==> src/rtl/mdu_iterative_pkg.sv <==
// Shared multiply/divide unit definitions: op and state encodings plus the
// funct decode used by the control unit to drive the MDU.
package mdu_defs;

    localparam int unsigned FUNCT_W = 6;

    typedef enum logic [1:0] {
        MDU_MULT  = 2'b00,
        MDU_MULTU = 2'b01,
        MDU_DIV   = 2'b10,
        MDU_DIVU  = 2'b11
    } mdu_op_e;

    typedef enum logic [1:0] {
        S_IDLE = 2'b00,
        S_CALC = 2'b01,
        S_FIX  = 2'b10
    } mdu_state_e;

    localparam logic [FUNCT_W-1:0] FUNCT_MTHI  = 6'h11;
    localparam logic [FUNCT_W-1:0] FUNCT_MTLO  = 6'h13;
    localparam logic [FUNCT_W-1:0] FUNCT_MULT  = 6'h18;
    localparam logic [FUNCT_W-1:0] FUNCT_MULTU = 6'h19;
    localparam logic [FUNCT_W-1:0] FUNCT_DIV   = 6'h1A;
    localparam logic [FUNCT_W-1:0] FUNCT_DIVU  = 6'h1B;

    typedef struct packed {
        logic    start;
        mdu_op_e op;
        logic    mthi;
        logic    mtlo;
    } mdu_ctrl_t;

    // R-type funct field to MDU control strobes
    function automatic mdu_ctrl_t mdu_decode(input logic [FUNCT_W-1:0] funct);
        mdu_ctrl_t c;
        c = '0;
        case (funct)
            FUNCT_MULT:  begin c.start = 1'b1; c.op = MDU_MULT;  end
            FUNCT_MULTU: begin c.start = 1'b1; c.op = MDU_MULTU; end
            FUNCT_DIV:   begin c.start = 1'b1; c.op = MDU_DIV;   end
            FUNCT_DIVU:  begin c.start = 1'b1; c.op = MDU_DIVU;  end
            FUNCT_MTHI:  c.mthi = 1'b1;
            FUNCT_MTLO:  c.mtlo = 1'b1;
            default:     c = '0;
        endcase
        return c;
    endfunction

endpackage

==> src/rtl/mdu_iterative.sv <==
// Radix-2 iterative multiply/divide unit with HI/LO registers.
// Fixed latency: WIDTH CALC steps followed by one sign-fixup/writeback cycle.
module mdu_iterative
    import mdu_defs::*;
#(
    parameter int unsigned WIDTH = 32
) (
    input  logic             Clock,
    input  logic             Reset_n,
    input  logic             Start,
    input  logic [1:0]       Op,
    input  logic [WIDTH-1:0] Operand_A,
    input  logic [WIDTH-1:0] Operand_B,
    input  logic             Mthi,
    input  logic             Mtlo,
    input  logic [WIDTH-1:0] Wr_Data,
    output logic             Busy,
    output logic             Done,
    output logic             Div_By_Zero,
    output logic [WIDTH-1:0] Hi,
    output logic [WIDTH-1:0] Lo
);

    localparam int unsigned CNT_W = $clog2(WIDTH) + 1;

    mdu_state_e         state_q, state_d;
    mdu_op_e            op_q, op_d;
    logic [WIDTH-1:0]   a_raw_q, a_raw_d;
    logic [WIDTH-1:0]   b_q, b_d;
    logic [WIDTH-1:0]   acc_q, acc_d;
    logic [WIDTH-1:0]   sh_q, sh_d;
    logic [CNT_W-1:0]   cnt_q, cnt_d;
    logic               neg_q, neg_d;
    logic               rem_neg_q, rem_neg_d;
    logic               bzero_q, bzero_d;
    logic [WIDTH-1:0]   hi_q, hi_d;
    logic [WIDTH-1:0]   lo_q, lo_d;
    logic               busy_q, busy_d;
    logic               done_q, done_d;
    logic               dbz_q, dbz_d;

    // Operand capture: magnitudes and sign flags for the signed ops
    mdu_op_e          op_in;
    logic             signed_in;
    logic             a_sgn, b_sgn;
    logic [WIDTH-1:0] a_mag, b_mag;

    assign op_in     = mdu_op_e'(Op);
    assign signed_in = (op_in == MDU_MULT) || (op_in == MDU_DIV);
    assign a_sgn     = signed_in & Operand_A[WIDTH-1];
    assign b_sgn     = signed_in & Operand_B[WIDTH-1];
    assign a_mag     = a_sgn ? -Operand_A : Operand_A;
    assign b_mag     = b_sgn ? -Operand_B : Operand_B;

    // One iteration step of each algorithm on the {acc, sh} pair
    logic             op_is_div;
    logic [WIDTH:0]   mult_sum;
    logic [WIDTH:0]   div_tmp;
    logic [WIDTH-1:0] div_diff;
    logic             div_ge;

    assign op_is_div = (op_q == MDU_DIV) || (op_q == MDU_DIVU);
    assign mult_sum  = {1'b0, acc_q} + (sh_q[0] ? {1'b0, b_q} : '0);
    assign div_tmp   = {acc_q, sh_q[WIDTH-1]};
    assign div_ge    = (div_tmp >= {1'b0, b_q});
    assign div_diff  = div_tmp[WIDTH-1:0] - b_q;

    // Final sign correction of product, quotient and remainder
    logic [2*WIDTH-1:0] prod_raw, prod_fix;
    logic [WIDTH-1:0]   quo_fix, rem_fix;

    assign prod_raw = {acc_q, sh_q};
    assign prod_fix = neg_q ? -prod_raw : prod_raw;
    assign quo_fix  = neg_q ? -sh_q : sh_q;
    assign rem_fix  = rem_neg_q ? -acc_q : acc_q;

    always_comb begin
        state_d   = state_q;
        op_d      = op_q;
        a_raw_d   = a_raw_q;
        b_d       = b_q;
        acc_d     = acc_q;
        sh_d      = sh_q;
        cnt_d     = cnt_q;
        neg_d     = neg_q;
        rem_neg_d = rem_neg_q;
        bzero_d   = bzero_q;
        hi_d      = hi_q;
        lo_d      = lo_q;
        done_d    = 1'b0;
        dbz_d     = 1'b0;

        unique case (state_q)
            S_IDLE: begin
                if (Start) begin
                    op_d      = op_in;
                    a_raw_d   = Operand_A;
                    b_d       = b_mag;
                    acc_d     = '0;
                    sh_d      = a_mag;
                    cnt_d     = CNT_W'(WIDTH);
                    rem_neg_d = a_sgn;
                    bzero_d   = (Operand_B == '0);
                    if (op_in == MDU_MULT || op_in == MDU_MULTU)
                        neg_d = (a_sgn ^ b_sgn) && (Operand_A != '0) && (Operand_B != '0);
                    else
                        neg_d = a_sgn ^ b_sgn;
                    state_d   = S_CALC;
                end else begin
                    if (Mthi) hi_d = Wr_Data;
                    if (Mtlo) lo_d = Wr_Data;
                end
            end
            S_CALC: begin
                if (op_is_div) begin
                    acc_d = div_ge ? div_diff : div_tmp[WIDTH-1:0];
                    sh_d  = {sh_q[WIDTH-2:0], div_ge};
                end else begin
                    acc_d = mult_sum[WIDTH:1];
                    sh_d  = {mult_sum[0], sh_q[WIDTH-1:1]};
                end
                cnt_d = cnt_q - CNT_W'(1);
                if (cnt_q == CNT_W'(1)) state_d = S_FIX;
            end
            S_FIX: begin
                if (!op_is_div) begin
                    hi_d = prod_fix[2*WIDTH-1:WIDTH];
                    lo_d = prod_fix[WIDTH-1:0];
                end else if (bzero_q) begin
                    hi_d  = a_raw_q;
                    lo_d  = '1;
                    dbz_d = 1'b1;
                end else begin
                    hi_d = rem_fix;
                    lo_d = quo_fix;
                end
                done_d  = 1'b1;
                state_d = S_IDLE;
            end
            default: state_d = S_IDLE;
        endcase

        busy_d = (state_d != S_IDLE);
    end

    always_ff @(posedge Clock or negedge Reset_n) begin
        if (!Reset_n) begin
            state_q   <= S_IDLE;
            op_q      <= MDU_MULT;
            a_raw_q   <= '0;
            b_q       <= '0;
            acc_q     <= '0;
            sh_q      <= '0;
            cnt_q     <= '0;
            neg_q     <= 1'b0;
            rem_neg_q <= 1'b0;
            bzero_q   <= 1'b0;
            hi_q      <= '0;
            lo_q      <= '0;
            busy_q    <= 1'b0;
            done_q    <= 1'b0;
            dbz_q     <= 1'b0;
        end else begin
            state_q   <= state_d;
            op_q      <= op_d;
            a_raw_q   <= a_raw_d;
            b_q       <= b_d;
            acc_q     <= acc_d;
            sh_q      <= sh_d;
            cnt_q     <= cnt_d;
            neg_q     <= neg_d;
            rem_neg_q <= rem_neg_d;
            bzero_q   <= bzero_d;
            hi_q      <= hi_d;
            lo_q      <= lo_d;
            busy_q    <= busy_d;
            done_q    <= done_d;
            dbz_q     <= dbz_d;
        end
    end

    assign Busy        = busy_q;
    assign Done        = done_q;
    assign Div_By_Zero = dbz_q;
    assign Hi          = hi_q;
    assign Lo          = lo_q;

endmodule
==> config.mk <==
export PLATFORM = ihp-sg13g2
export DESIGN_NAME = mdu_iterative
export DESIGN_NICKNAME = d
export VERILOG_FILES = /design/src/rtl/mdu_iterative_pkg.sv /design/src/rtl/mdu_iterative.sv
export SDC_FILE = /design/constraint.sdc
export NUM_CORES = 1
export LEC_CHECK = 0
export ABC_AREA = 1
export BUFFER_PORTS_ARGS = -buffer_cell sg13g2_buf_2
export CORE_MARGIN = 22
export CORE_UTILIZATION = 50
export CTS_BUF_LIST = sg13g2_buf_8
export DETAILED_ROUTE_END_ITERATION = 8
export GPL_TIMING_DRIVEN = 0
export PLACE_DENSITY = 0.7
export SYNTH_ARGS = -nofsm -noshare
export SYNTH_HDL_FRONTEND = slang
export SYNTH_SLANG_ARGS = --single-unit
==> constraint.sdc <==
create_clock -name Clock -period 3.97 [get_ports Clock]
set_input_delay 0.1985 -clock Clock [delete_from_list [all_inputs] [get_ports Clock]]
set_output_delay 0.1985 -clock Clock [all_outputs]
set_load 0.02 [all_outputs]
==> impl_metrics.yaml <==
clock_network:
  postCtsHoldBufs: 0
  clk_pin_slew_ns: 0.04
  cts_tree: "done"
  numCtsBuffers: 31
  cts_root_buf: "buf_8"
  cts.sinks: 207
  clockBufferDepth: 3
  clock_latency_ns: 0.29
  cts_htree_levels: 2
drt:
  via_per_inst: 6.71
  dr.first_iter.drc_count: 1736
  ant_nets: 0
  drt_wl_total_mm: 95.4
  num_vias: 20200
  firstDrtPassIters: 6
  wire_per_inst_um: 31.7
  drcViolationCount: 0
cells_and_area:
  final_common_cell: "buf_1"
  fin_cells: 3014
  fin_util_pct: 59.9
  finalNetCount: 3116
  final_cell_mix: "buf_1, nand2_1, a21oi_1, inv_1, o21ai_1"
  syn2layout_area_growth_pct: 17.5
  layout-drive-gt1-share_pct: 10.4
  fin_area_um2: 34500
  diodes: 0
global_route:
  overflow: 0
  grt_pass1_vias: 17700
  grtUsageTotal_pct: 14.2
  antenna_found_initial: 0
  grt_pass1_wl_mm: 131
  grt_max_degree: 9
sta:
  rsz0062_at_grt: "yes"
  period_share_pct: 108
  period_minus_slack_ns: 4.31
  fmax_mhz: 232
  fin_ws_ns: -0.336
  fin_setup_tns_ns: -2.07
  drv_slew: 0
  setup_viol: 22
  finalHoldViolCount: 0
  maxSlewHeadroom_pct: 84.4
  worstMarginPinSlew_ns: 0.391
  holdWs_ns: 0.103
  drv_fanout: 0
  fin_skew_ns: 0.0190
placed_design:
  port_buffers: 162
  gp_congestion: 0.553
  dpl_cell_area_um2: 32100
  place_inst: 2815
  dp_hpwl_mm: 76.3
status:
  status: "complete, but fails checks"
  failed_checks: "setup timing"
floorplanning:
  tapCellCount: 0
  row_count: 63
  die_y_um: 286
  core_um2: 57600
  die_area_um2: 81900
  io_pins: 170
  dieWidth_um: 286
  initial_utilization_pct: 50.9
critical_path:
  worstPathRequired_ns: 4.12
  startpoint_type: "register"
  arrival_ns: 4.45
  max_stage_delay_ns: 0.18
  crit_type: "reg -> reg"
  cp_common_cell: "buf_1"
  crit_path_max_fanout: 3
  crit_slowest_cell: "dfrbpq_1"
  crit_path_end_kind: "register"
power_and_ir_drop:
  ir_drop_uv: 14800
  p_leak_nw: 1590
  pwr_density_cell_nw_per_um2: 387
synthesis:
  ys_warn_count: 1
  synth.cell_area_um2: 29300
  synth.net_count: 2585
  synth-main-ff-cell: "dfrbpq_1"
  avgSynthCellArea_um2: 11.8
  yosysUniqueCellTypes: 28
  synthTopCellsByArea: "dfrbpq_1, a21oi_1, nand2_1"
  synthCells: 2482
  ys_seq_area_share_pct: 34.6
  synth_top_area_cell: "dfrbpq_1"
  synth-seq-cells: 207
  synth_top_area_share_pct: 34.6
flow_run:
  drv_cap: 0
min_path:
  hp-class: "in -> reg"
-- cell usage after synthesis (8+ instances only) --
cell type / n
a21oi_1: 346
xor2_1: 18
nor4_1: 8
nor2b_1: 33
nor2_1: 198
nand2b_1: 54
a22oi_1: 106
nand3_1: 167
nand2_1: 355
nor2_2: 16
o21ai_1: 249
nand2_2: 9
a21o_1: 36
dfrbpq_1: 207
buf_1: 199
nand3b_1: 43
inv_1: 301
nor3_1: 50
xnor2_1: 63
-- where the power goes --
group	total (W)	internal, W	switching [W]
combinational	0.00761	0.00272	0.00488
sequential	0.00457	0.00430	0.000279
clock	0.00118	0.000613	0.000566
-- critical path: cells and delay by family (launching register included) --
| family | cells | cell delay (ns) |
|---|---|---|
| buffers and inverters | 32 | 2.25 |
| AOI/OAI and AO/OA | 1 | 0.09 |
| DFF | 1 | 0.18 |
| and+or+nand+nor | 16 | 1.62 |
-- layer usage --
metal	vias to the layer above	GRT usage (%)	wire length, um
Metal5	-	0	439
Metal2	9323	33.3	40900
Metal4	73	1.93	12200
Metal3	1397	22.7	41800
Metal1	9424	-	-
-- flip-flops by register name, indices dropped and copies added, names as in the netlist, 2 cells and up --
signal   count
a_raw_q     32
sh_q        32
Lo          32
cnt_q        6
Hi          32
state_q      2
b_q         32
acc_q       32
-- what timing repair did --
item,CTS,global route
resized for setup,17,91
pin swaps,2,31
endpoints found under the setup margin,54,67
setup buffers,5,163
-- area by class of cell --
type / instances / area [um^2]
plain buffers: 204 / 1570
clock buffers: 33 / 778
clock inverters: 1 / 5.44
fillers: 3291 / 23100
inverters: 305 / 1690
multi-input cells: 1766 / 16200
flip-flops and latches: 207 / 10100
repair buffers: 498 / 4130
-- worst paths after layout --
| kind | start | endpoint | slack [ns] | cells past startpoint |
|---|---|---|---|---|
| worst max-delay path | sh_q[0] | Lo[17] | -0.34 | 49 |
| worst min register to register | cnt_q[5] | cnt_q[5] | 0.29 | 1 |
| worst max register to register | sh_q[0] | Lo[17] | -0.34 | 49 |
| min in group asynchronous | Reset_n | acc_q[7] | 0.37 | 2 |
| max in group asynchronous | Reset_n | Hi[19] | 2.68 | 6 |
| worst min-delay path | Operand_A[22] | a_raw_q[22] | 0.10 | 3 |
-- kinds of logic (layout without fill, tap and decap cells) --
| logic type | count (synthesis) | in the layout | synth area share, % |
|---|---|---|---|
| simple gates | 947 | 947 | 26.7 |
| compound gates | 738 | 738 | 23.9 |
| buf+inv | 509 | 1041 | 10.8 |
| flops | 207 | 207 | 34.6 |
| xor+xnor | 81 | 81 | 4.01 |
-- through the flow --
stage | setup WS (ns) | power [W]
after floorplan | 0.677 | 0.00930
after global placement | 0.0210 | 0.0111
after detailed placement | -0.331 | 0.0115
after CTS | -0.0436 | 0.0127
after global routing | -0.552 | 0.0142
final | -0.336 | 0.0134
(Power assumes the default switching activity.)
